`src/rtl/radar_pulse_tx_if.sv`:
```
// Handshake and status bundle between the radar pulse transmitter and its consumer.
// The slave modport is the transmitter side; master is the controller/consumer side.
interface radar_pulse_tx_if;
    logic       start;
    logic       stop;
    logic       ready;
    logic [7:0] sample_out;
    logic       sample_valid;
    logic       tx_active;
    logic [7:0] pulse_cnt;
    logic       burst_done;

    modport slave (
        input  start, stop, ready,
        output sample_out, sample_valid, tx_active, pulse_cnt, burst_done
    );

    modport master (
        output start, stop, ready,
        input  sample_out, sample_valid, tx_active, pulse_cnt, burst_done
    );
endinterface

```
`src/rtl/radar_pulse_tx.sv`:
```
// Pulsed radar transmitter: PULSE_LEN samples of AMP then silence up to PRI, repeated until stopped.
// Optional macro PULSE_TX_TAPER_EN halves the first and last sample of each pulse.
module radar_pulse_tx #(
    parameter int         PULSE_LEN = 8,
    parameter int         PRI       = 32,
    parameter logic [7:0] AMP       = 8'd100
) (
    input logic            clk,
    input logic            rst,
    radar_pulse_tx_if.slave bus
);
    typedef enum logic [1:0] {S_IDLE, S_PULSE, S_LISTEN} state_t;

    localparam logic [7:0] LAST_PULSE = 8'(PULSE_LEN - 1);
    localparam logic [7:0] LAST_PRI   = 8'(PRI - 1);
`ifdef PULSE_TX_TAPER_EN
    localparam logic [7:0] EDGE_AMP = AMP >> 1;
`else
    localparam logic [7:0] EDGE_AMP = AMP;
`endif

    state_t     r_state;
    logic [7:0] r_idx;
    logic       r_stop_latch;
    logic [7:0] r_sample_out;
    logic       r_sample_valid;
    logic       r_tx_active;
    logic [7:0] r_pulse_cnt;
    logic       r_burst_done;

    logic w_accept;
    assign w_accept = r_sample_valid && bus.ready;

    function automatic logic [7:0] amp_at(input logic [7:0] idx);
        return (idx == 8'd0 || idx == LAST_PULSE) ? EDGE_AMP : AMP;
    endfunction

    // Outputs are loaded together with the state they belong to, so every
    // output reflects the sample at the current idx without any decode logic.
    always_ff @(posedge clk or negedge rst) begin
        if (!rst) begin
            r_state        <= S_IDLE;
            r_idx          <= 8'd0;
            r_stop_latch   <= 1'b0;
            r_sample_out   <= 8'd0;
            r_sample_valid <= 1'b0;
            r_tx_active    <= 1'b0;
            r_pulse_cnt    <= 8'd0;
            r_burst_done   <= 1'b0;
        end else begin
            // NOTE: non-blocking assignments everywhere here, so every branch reads the pre-edge values.
            r_burst_done <= 1'b0;
            case (r_state)
                S_IDLE: begin
                    if (bus.start) begin
                        r_state        <= S_PULSE;
                        r_idx          <= 8'd0;
                        r_pulse_cnt    <= 8'd0;
                        r_stop_latch   <= bus.stop;
                        r_sample_out   <= amp_at(8'd0);
                        r_sample_valid <= 1'b1;
                        r_tx_active    <= 1'b1;
                    end
                end
                S_PULSE: begin
                    if (bus.stop) r_stop_latch <= 1'b1;
                    if (w_accept) begin
                        r_idx <= r_idx + 8'd1;
                        if (r_idx == LAST_PULSE) begin
                            r_state      <= S_LISTEN;
                            r_sample_out <= 8'd0;
                            r_tx_active  <= 1'b0;
                        end else begin
                            r_sample_out <= amp_at(r_idx + 8'd1);
                        end
                    end
                end
                S_LISTEN: begin
                    if (bus.stop) r_stop_latch <= 1'b1;
                    if (w_accept) begin
                        if (r_idx == LAST_PRI) begin
                            r_idx       <= 8'd0;
                            r_pulse_cnt <= r_pulse_cnt + 8'd1;
                            // A stop on the very last sample still ends the train here.
                            if (r_stop_latch || bus.stop) begin
                                r_state        <= S_IDLE;
                                r_stop_latch   <= 1'b0;
                                r_sample_valid <= 1'b0;
                                r_burst_done   <= 1'b1;
                            end else begin
                                r_state      <= S_PULSE;
                                r_sample_out <= amp_at(8'd0);
                                r_tx_active  <= 1'b1;
                            end
                        end else begin
                            r_idx <= r_idx + 8'd1;
                        end
                    end
                end
                default: begin
                    r_state        <= S_IDLE;
                    r_idx          <= 8'd0;
                    r_stop_latch   <= 1'b0;
                    r_sample_out   <= 8'd0;
                    r_sample_valid <= 1'b0;
                    r_tx_active    <= 1'b0;
                end
            endcase
        end
    end

    assign bus.sample_out   = r_sample_out;
    assign bus.sample_valid = r_sample_valid;
    assign bus.tx_active    = r_tx_active;
    assign bus.pulse_cnt    = r_pulse_cnt;
    assign bus.burst_done   = r_burst_done;
endmodule

```
`src/flat_wrapper.sv`:
```
// flat-port wrapper written by rule: the top's interface ports become plain ports
module radar_pulse_tx_flat 
#(
    parameter int         PULSE_LEN = 8,
    parameter int         PRI       = 32,
    parameter logic [7:0] AMP       = 8'd100
)
  (clk, rst, bus_start, bus_stop, bus_ready, bus_sample_out, bus_sample_valid, bus_tx_active, bus_pulse_cnt, bus_burst_done);
  radar_pulse_tx_if bus_i ();
  input logic clk;
  input logic rst;
  input wire logic [$bits(bus_i.start)-1:0] bus_start;
  input wire logic [$bits(bus_i.stop)-1:0] bus_stop;
  input wire logic [$bits(bus_i.ready)-1:0] bus_ready;
  output wire logic [$bits(bus_i.sample_out)-1:0] bus_sample_out;
  output wire logic [$bits(bus_i.sample_valid)-1:0] bus_sample_valid;
  output wire logic [$bits(bus_i.tx_active)-1:0] bus_tx_active;
  output wire logic [$bits(bus_i.pulse_cnt)-1:0] bus_pulse_cnt;
  output wire logic [$bits(bus_i.burst_done)-1:0] bus_burst_done;
  assign bus_i.start = bus_start;
  assign bus_i.stop = bus_stop;
  assign bus_i.ready = bus_ready;
  assign bus_sample_out = bus_i.sample_out;
  assign bus_sample_valid = bus_i.sample_valid;
  assign bus_tx_active = bus_i.tx_active;
  assign bus_pulse_cnt = bus_i.pulse_cnt;
  assign bus_burst_done = bus_i.burst_done;
  radar_pulse_tx #(.PULSE_LEN(PULSE_LEN), .PRI(PRI), .AMP(AMP)) u_core (.clk(clk), .rst(rst), .bus(bus_i));
endmodule
```
`config.mk`:
```
export PLATFORM = ihp-sg13g2
export DESIGN_NAME = radar_pulse_tx_flat
export DESIGN_NICKNAME = d
export VERILOG_FILES = /design/src/rtl/radar_pulse_tx_if.sv /design/src/rtl/radar_pulse_tx.sv /design/src/flat_wrapper.sv
export SDC_FILE = /design/constraint.sdc
export NUM_CORES = 1
export LEC_CHECK = 0
export BUFFER_PORTS_ARGS = -buffer_cell sg13g2_buf_2
export CAP_MARGIN = 20
export CORE_MARGIN = 18
export CORE_UTILIZATION = 56
export CTS_CLUSTER_SIZE = 6
export DETAILED_ROUTE_END_ITERATION = 12
export GPL_TIMING_DRIVEN = 0
export HOLD_SLACK_MARGIN = 0.12
export PLACE_DENSITY = 0.77
export SLEW_MARGIN = 40
export SYNTH_ARGS = -nofsm -noshare
export SYNTH_HDL_FRONTEND = slang
export SYNTH_SLANG_ARGS = --single-unit
```
`constraint.sdc`:
```
create_clock -name clk -period 1.41 [get_ports clk]
set_input_delay 0.282 -clock clk [delete_from_list [all_inputs] [get_ports clk]]
set_output_delay 0.282 -clock clk [all_outputs]
set_load 0.03 [all_outputs]
```
==> impl_metrics.yaml, run 1 <==
power:
  power.switching_uw: 156.7
  p_comb_share_pct: 2.8
  power_leakage_nw: 106.7
  switching_share_pct: 14.26
  vdd_drop_max_v: 0.005238
  power.internal_uw: 942.0
  power_mw: 1.099
  p_per_area_nw_per_um2: 389.4
  clkPwrFrac_pct: 18.8
  pwr-share-seq_pct: 78.4
sta:
  worst_clock_skew_ns: 0.009158
  finalMaxSlewViolations: 0
  hold_slack_ns: 0.3344
  fmax_ghz: 0.7944
  rsz0062_at_grt: "no"
  setup_tns_ns: 0
  min_period_ns: 1.259
  setup-violations-final: 0
  min_period_over_period_pct: 89.27
  slew_headroom_pct: 85.52
  hold_viol_final: 0
  fanout_violations: 0
  worst_pin_slew_ns: 0.3630
placed_design:
  gp_congestion: 0.5253
  numPortBuffers: 18
  hpwl_um: 3618
  place_inst: 195
logic_synthesis:
  synth_cell_types: 32
  seq_area_frac_synth_pct: 44.81
  synth_cells: 165
  synth_top_flop_cell: "dfrbpq_1"
  netlist_area_um2: 2515
  avgSynthCellArea_um2: 15.24
  yosysWarningCount: 1
  ys_ff_latch: 23
finish:
  final_cell_mix: "buf_2 (26), dfrbpq_1 (23), o21ai_1 (18), buf_1 (16), nand2_1 (15)"
  fin_cells: 201
  fin_util_pct: 65.81
  n_antenna_cell: 0
  area_growth_pct: 12.19
  final_common_cell: "buf_2"
  drive_above_1_share_pct: 16.42
  fin_nets: 207
detailed_routing:
  via_count: 1282
  vias_per_cell: 6.378
  dr.pass1.iters: 4
  wl_per_cell_um: 23.84
  drc: 0
  routed_wl_um: 4792
  drt_iter0_drc: 94
  ant_nets: 0
setup_path:
  crit_type: "register to register"
  cp_max_fo: 8
  cp_slowest_stage_delay_ns: 0.24
  slowest_stage: "nor4_1"
  crit_chain: "buf_2, buf_1, nand3b_1, nor4_1, nand2_1, mux2_1"
  cp.required_ns: 1.49
  startpoint_type: "register"
  worstPathArrival_ns: 1.34
  end_kind: "register"
clock_tree:
  cts_max_path_buffers: 2
  clk_pin_slew_ns: 0.06
  cts_tree: "done"
  clock_latency_ns: 0.20
  cts_buffers: 5
  h-tree-depth: 2
  postCtsSetupBuffers: 0
  cts.sinks: 23
  cts_root_buf: "buf_2"
die:
  die_area_um2: 10610
  n_tap_cell: 0
  core_area_um2: 4287
  io_pins: 24
  num_rows: 17
  initial_core_util_pct: 58.65
  die-height_um: 103.0
  die-width_um: 103.0
min_path:
  worst_hold_path_type: "register to register"
grt:
  grt_max_degree: 9
  grt_use_metal4_pct: 0.2768
  antenna_found_initial: 0
  grt_pass1_wl_um: 8229
  track_usage_pct: 6.917
  grt_overflow: 0
  use_metal2_pct: 18.63
  first_global_vias: 1304
  grt.metal3_usage_pct: 9.983
  busiest_layer: "Metal2"
run_status:
  status: "complete, no violations"
run:
  cap_violations: 0
[flip-flops by register name (all words and copies together), names as in the netlist]
register,count
u_core.bus.burst_done,1
u_core.bus.pulse_cnt,8
u_core.bus.sample_out,1
u_core.bus.sample_valid,1
u_core.bus.tx_active,1
u_core.r_idx,8
u_core.r_state,2
u_core.r_stop_latch,1
[logic make-up after synthesis]
| kind of cell | synth area share [%] |
|---|---|
| XOR/XNOR | 2.886 |
| other | 0.2886 |
| multiplexers | 3.608 |
| AND/OR/NAND/NOR | 31.75 |
| AO/OA/AOI/OAI | 11.54 |
| flip-flops | 44.81 |
| buffers and inverters | 5.123 |
[area by class of cell]
| class | count | area [µm²] |
|---|---|---|
| Tie cell | 5 | 36.29 |
| Timing Repair Buffer | 26 | 223.2 |
| Inverter | 3 | 16.33 |
| Fill cell | 209 | 1466 |
| Sequential cell | 23 | 1127 |
| Buffer | 13 | 112.5 |
| Clock buffer | 5 | 45.36 |
| Multi-Input combinational cell | 125 | 1256 |
| Clock inverter | 1 | 5.443 |
[final timing paths]
check / start / to / slack [ns] / depth (start not counted)
worst min register to register: u_core.bus.pulse_cnt[3] / u_core.bus.pulse_cnt[3] / 0.33 / 2
min in group asynchronous: rst / u_core.r_idx[4] / 0.39 / 2
worst max register to register: u_core.r_state[1] / u_core.bus.pulse_cnt[1] / 0.15 / 6
worst min-delay path: u_core.bus.pulse_cnt[3] / u_core.bus.pulse_cnt[3] / 0.33 / 2
worst max-delay path: u_core.r_state[1] / u_core.bus.pulse_cnt[1] / 0.15 / 6
max in group asynchronous: rst / u_core.bus.burst_done / 0.70 / 3
[worst max-delay path, delay by kind of cell, from the launching register on]
kind	cells	cell delay (ns)
buf+inv	2	0.28
simple gates	3	0.50
mux	1	0.14
flops	1	0.23
[timing repair]
item / CTS / global route
resized for setup: 0 / 2
hold buffers: 0 / 0
endpoints found under the setup margin: 0 / 2
endpoints found under the hold margin: 0 / 0
[power groups by stage]
stage | Clock (mW) | Sequential [mW] | Combinational [mW]
floorplan | 0 | 0.879 | 0.0125
global placement | 0 | 0.878 | 0.0263
detailed placement | 0 | 0.878 | 0.0294
CTS | 0.217 | 0.860 | 0.0299
global route | 0.247 | 0.857 | 0.0341
finish | 0.207 | 0.861 | 0.0310
[metal layers]
metal	wire length (µm)	up-vias	part of all wire, %
Metal5	0	-	0
Metal2	2554	585	53
Metal3	2042	32	43
Metal4	195	0	4.1
Metal1	-	665	-
[synthesized netlist by cell type, drive strengths merged (2+ instances only)]
master	n	area, µm²
dfrbpq	23	1127
o21ai	18	163.3
nand2	16	119.8
buf	13	112.5
and2	12	108.9
nor2	12	87.09
nand3	8	72.58
a21oi	7	63.50
mux2	5	90.72
nand2b	5	45.36
nand4	5	54.43
nor3	5	45.36
nor4	5	54.43
nor2b	4	36.29
xor2	4	58.06
and4	3	47.17
inv	3	16.33
nand3b	3	38.10
or4	3	43.55
a221oi	2	29.03
a22oi	2	21.70
or2	2	19.96
[stage by stage]
step	instance area, µm²	worst slack [ns]
2_1_floorplan	2544	0.2520
3_3_place_gp	2707	0.1665
3_5_place_dp	2765	0.1107
4_1_cts	2816	0.1156
5_1_grt	2821	0.02007
6_report	2821	0.1512
No activity file was read; power rests on OpenSTA's default activity.
==> inputs of run 2 (changes only) <==
- CORE_MARGIN: 18 -> 22
==> run 2 against run 1 <==
Compared with the run above:
- combinational power is essentially flat
- hold slack gained 0.0091 ns
- cell area shrank 0.19%
- first-iteration DRC count grew 54%
- sequential share of layout area grew 0.077 points
- critical path depth grew 1
- fmax shrank 1.7%
- highest routed layer unchanged
==> impl_metrics.yaml, run 2 (synthesized netlist as in run 1, its figures left out) <==
power:
  clkPwrFrac_pct: 19.5
  p_per_area_nw_per_um2: 393.0
  pwr-share-seq_pct: 77.7
  power_leakage_nw: 107.0
  p_comb_share_pct: 2.8
  power.switching_uw: 165.6
  vdd_drop_max_v: 0.003061
  power.internal_uw: 940.9
  switching_share_pct: 14.96
die:
  die-height_um: 111.0
  num_rows: 17
  n_tap_cell: 0
  die-width_um: 111.0
  core_area_um2: 4287
  die_area_um2: 12320
  initial_core_util_pct: 58.65
  io_pins: 24
sta:
  setup-violations-final: 0
  worst_clock_skew_ns: 0.009876
  hold_viol_final: 0
  finalMaxSlewViolations: 0
  min_period_ns: 1.280
  slew_headroom_pct: 88.44
  fanout_violations: 0
  setup_tns_ns: 0
  setup_ws_ns: 0.1296
  fmax_ghz: 0.7810
  rsz0062_at_grt: "no"
  worst_pin_slew_ns: 0.2900
  min_period_over_period_pct: 90.81
detailed_routing:
  drc: 0
  via_count: 1277
  routed_wl_um: 4728
  wl_metal3_um: 2106
  wl_metal2_um: 2496
  metal4_length_um: 126
  ant_nets: 0
  drt_iter0_drc: 145
  dr.pass1.iters: 4
  vias_per_cell: 6.353
  wl_per_cell_um: 23.52
grt:
  first_global_vias: 1232
  busiest_layer: "Metal2"
  use_metal2_pct: 13.97
  antenna_found_initial: 0
  track_usage_pct: 5.501
  grt_pass1_wl_um: 7675
  grt_use_metal4_pct: 0
  grt_overflow: 0
  grt.metal3_usage_pct: 8.689
  grt_max_degree: 9
setup_path:
  critical_path.top_delay_family: "buffers and inverters"
  end_kind: "register"
  cp_slowest_stage_delay_ns: 0.23
  r2r_start: "u_core.r_state[0]"
  cp.required_ns: 1.50
  crit_cells: 7
  startpoint_type: "register"
  r2r_end: "u_core.r_idx[7]"
  rrSetupSlack_ns: 0.13
  crit_buf_inv: 3
  worstPathArrival_ns: 1.37
  slowest_stage: "dfrbpq_1"
  worstRegToRegCells: 7
  crit_chain: "buf_4, buf_1, a21oi_1, a221oi_1, buf_2, nand4_1, mux2_1"
  crit_type: "register to register"
  cp_max_fo: 8
clock_tree:
  cts_max_path_buffers: 2
  cts_tree: "done"
  post_cts_resized: 0
  postCtsSetupBuffers: 0
  clk_pin_slew_ns: 0.08
  cts_root_buf: "buf_2"
  clock_latency_ns: 0.20
  cts_hold_buf: 0
  cts_buffers: 5
  h-tree-depth: 2
  cts.sinks: 23
placed_design:
  dpl_worst_slack_ns: 0.1350
  hpwl_um: 3729
  placed_area_um2: 2765
  numPortBuffers: 18
  gp_congestion: 0.5301
finish:
  n_antenna_cell: 0
  fin_nets: 207
  fin_area_um2: 2816
  final_common_cell: "buf_2"
  drive_above_1_share_pct: 15.42
  area_growth_pct: 11.98
  final_cell_mix: "buf_2 (25), dfrbpq_1 (23), o21ai_1 (18), buf_1 (17), nand2_1 (15)"
min_path:
  hp-start: "u_core.bus.pulse_cnt[3]"
  hold_depth: 2
  whs_endpoint: "u_core.bus.pulse_cnt[3]"
  worst_hold_path_type: "register to register"
run_status:
  status: "complete, no violations"
run:
  cap_violations: 0
run 2: changes by cell type in the layout (fill, tap and decap cells not counted):
cell	before	now
nor2b_1	3	4
nor2b_2	1	0
buf_1	16	17
buf_2	26	25
run 2: area by class of cell:
type                       count  area (µm²)
fill                         206        1471
multi-input combinational    125        1252
sequential                    23        1127
timing repair buffer          26       221.4
buffer                        13       112.5
clock buffer                   5       45.36
tie                            5       36.29
inverter                       3       16.33
clock inverter                 1       5.443
run 2: power groups by stage:
stage,registers [mW],logic [mW],clock network (mW)
after detailed placement,0.878,0.0297,0
after CTS,0.860,0.0299,0.218
after global placement,0.878,0.0263,0
after global routing,0.858,0.0338,0.237
after floorplan,0.879,0.0125,0
final,0.860,0.0312,0.216
run 2: worst max-delay path by stage:
stage	endpoint	slack (ns)	start
5_1_grt	u_core.bus.pulse_cnt[6]	0.02	u_core.r_state[0]
2_1_floorplan	u_core.bus.pulse_cnt[7]	0.25	u_core.bus.sample_valid
6_report	u_core.r_idx[7]	0.13	u_core.r_state[0]
4_1_cts	u_core.bus.pulse_cnt[6]	0.13	u_core.r_state[0]
3_5_place_dp	u_core.r_idx[5]	0.14	bus_start
3_3_place_gp	u_core.bus.pulse_cnt[7]	0.17	bus_ready
run 2: stage by stage:
stage | cells | util (%) | power (mW) | hold slack, ns
floorplan | 169 | - | 0.8910 | 0.3009
global placement | 187 | 63.14 | 0.9042 | 0.3050
detailed placement | 195 | 64.49 | 0.9076 | 0.3170
CTS | 201 | 65.68 | 1.107 | 0.3400
global route | 201 | 65.68 | 1.129 | 0.3620
finish | 201 | 65.68 | 1.107 | 0.3435
run 2: worst register-to-register path, delay by kind of cell, from the launching register on:
family | cells | stage delay (ns)
AOI/OAI and AO/OA | 2 | 0.23
buffers and inverters | 3 | 0.43
DFF | 1 | 0.23
muxes | 1 | 0.15
and+or+nand+nor | 1 | 0.14
run 2: per-layer routing:
layer / vias to the layer above / part of all wire [%]
Metal4: 0 / 2.7
Metal5: - / 0
Metal3: 32 / 45
Metal1: 661 / -
Metal2: 584 / 53
==> inputs of run 3 (changes only) <==
- CELL_PAD_IN_SITES_DETAIL_PLACEMENT: default -> 1
- CELL_PAD_IN_SITES_GLOBAL_PLACEMENT: default -> 2
- CORE_ASPECT_RATIO: default -> 0.6
- CORE_UTILIZATION: 56 -> 36
==> run 3 against run 2 <==
Compared with the run above:
- sequential share of layout area shrank 0.38 points
- count of clock-buffer cells in the layout is the same
- clock power grew 31%
- cell count is the same
- sequential cell count is the same
- power grew 6.8%
- critical endpoint unchanged
- highest routed layer unchanged
==> impl_metrics.yaml, run 3 (synthesized netlist as in run 1, its figures left out) <==
clock_tree:
  cts_hold_buf: 0
  clk_pin_slew_ns: 0.05
  postCtsSetupBuffers: 0
  clock_latency_ns: 0.19
  post_cts_resized: 0
  cts_buffers: 5
  h-tree-depth: 2
  cts_max_path_buffers: 2
  cts_root_buf: "buf_4"
  cts.sinks: 23
  cts_tree: "done"
finish:
  drive_above_1_share_pct: 15.42
  final_cell_mix: "dfrbpq_1 (23), buf_2 (20), o21ai_1 (18), buf_1 (17), nand2_1 (15)"
  final_common_cell: "dfrbpq_1"
  area_growth_pct: 13.06
  n_antenna_cell: 0
  fill_cells: 481
  fin_nets: 207
setup_path:
  startpoint_type: "register"
  crit_chain: "buf_4, buf_1, a21oi_1, a221oi_1, buf_2, nand4_1, mux2_1"
  cp_slowest_stage_delay_ns: 0.22
  crit_buf_inv: 3
  worstPathArrival_ns: 1.36
  cp.required_ns: 1.49
  end_kind: "register"
  slowest_stage: "dfrbpq_1"
  rrSetupSlack_ns: 0.13
  cp_max_fo: 8
  critical_path.top_delay_family: "buffers and inverters"
  crit_type: "register to register"
power:
  power_leakage_nw: 219.3
  pwr-share-seq_pct: 73.3
  power.internal_mw: 1.007
  switching_share_pct: 14.79
  p_comb_share_pct: 2.7
  p_per_area_nw_per_um2: 415.7
  clkPwrFrac_pct: 24.1
  vdd_drop_max_v: 0.003396
  power.switching_uw: 174.8
sta:
  worst_clock_skew_ns: 0.002692
  hold_slack_ns: 0.3264
  slew_headroom_pct: 84.77
  worst_pin_slew_ns: 0.3818
  hold_viol_final: 0
  finalMaxSlewViolations: 0
  min_period_ns: 1.277
  fmax_ghz: 0.7830
  rsz0062_at_grt: "no"
  fanout_violations: 0
  setup-violations-final: 0
  setup_tns_ns: 0
  min_period_over_period_pct: 90.58
run:
  cap_violations: 0
placed_design:
  gp_congestion: 0.4875
  numPortBuffers: 18
  hpwl_um: 4343
die:
  n_tap_cell: 0
  die-width_um: 151.9
  die_area_um2: 16520
  io_pins: 24
  initial_core_util_pct: 38.67
  die-height_um: 108.7
  num_rows: 16
  core_area_um2: 6503
detailed_routing:
  wl_per_cell_um: 26.79
  via_count: 1287
  drt_iter0_drc: 62
  routed_wl_um: 5384
  drc: 0
  dr.pass1.iters: 4
  vias_per_cell: 6.403
  ant_nets: 0
grt:
  first_global_vias: 1423
  track_usage_pct: 4.637
  grt_max_degree: 9
  grt_pass1_wl_um: 8740
  antenna_found_initial: 0
  grt_overflow: 0
min_path:
  worst_hold_path_type: "register to register"
run_status:
  status: "complete, no violations"
==> run 3: cell count changes in the layout (fill, tap and decap cells not counted) <==
| cell | delta |
|---|---|
| buf_2 | -5 |
| buf_4 | +5 |
==> run 3: worst paths after layout <==
| check | end | cells after the start | startpoint |
|---|---|---|---|
| max in group asynchronous | u_core.bus.pulse_cnt[0] | 3 | rst |
| worst max register to register | u_core.r_idx[7] | 7 | u_core.r_state[0] |
| worst max-delay path | u_core.r_idx[7] | 7 | u_core.r_state[0] |
| worst min register to register | u_core.r_idx[4] | 1 | u_core.r_idx[4] |
| min in group asynchronous | u_core.bus.sample_valid | 2 | rst |
| worst min-delay path | u_core.r_idx[4] | 1 | u_core.r_idx[4] |
==> run 3: cell type report <==
type	instances	area [µm²]	area share, %
multi-input combinational	125	1252	44.03
sequential	23	1127	39.63
timing repair buffer	26	221.4	7.786
buffer	13	112.5	3.957
clock buffer	5	72.58	2.553
tie	5	36.29	1.276
inverter	3	16.33	0.5743
clock inverter	1	5.443	0.1914
==> run 3: power groups by stage <==
stage	logic (mW)	registers [mW]	clock network [mW]
floorplan	0.0125	0.879	0
global placement	0.0274	0.878	0
detailed placement	0.0309	0.878	0
CTS	0.0309	0.866	0.294
global route	0.0349	0.864	0.322
finish	0.0315	0.866	0.284
==> run 3: per-stage QoR <==
stage               std cells  worst slack [ns]  cell area (µm²)  total power, mW  util, %
finish                    201            0.1328             2843            1.182    43.72
global placement          187            0.1434             2707           0.9052    41.63
CTS                       201            0.1228             2843            1.191    43.72
detailed placement        195            0.1248             2765           0.9087    42.52
global route              201           0.02363             2843            1.221    43.72
floorplan                 169            0.2520             2544           0.8910        -
==> run 3: routing by layer <==
layer / GRT usage (%) / routed length [µm] / vias to the layer above / part of all wire (%)
Metal3: 9.021 / 2902 / 12 / 54
Metal4: 0 / 40 / 0 / 0.74
Metal2: 9.525 / 2441 / 609 / 45
Metal1: - / - / 666 / -
Metal5: 0 / 0 / - / 0
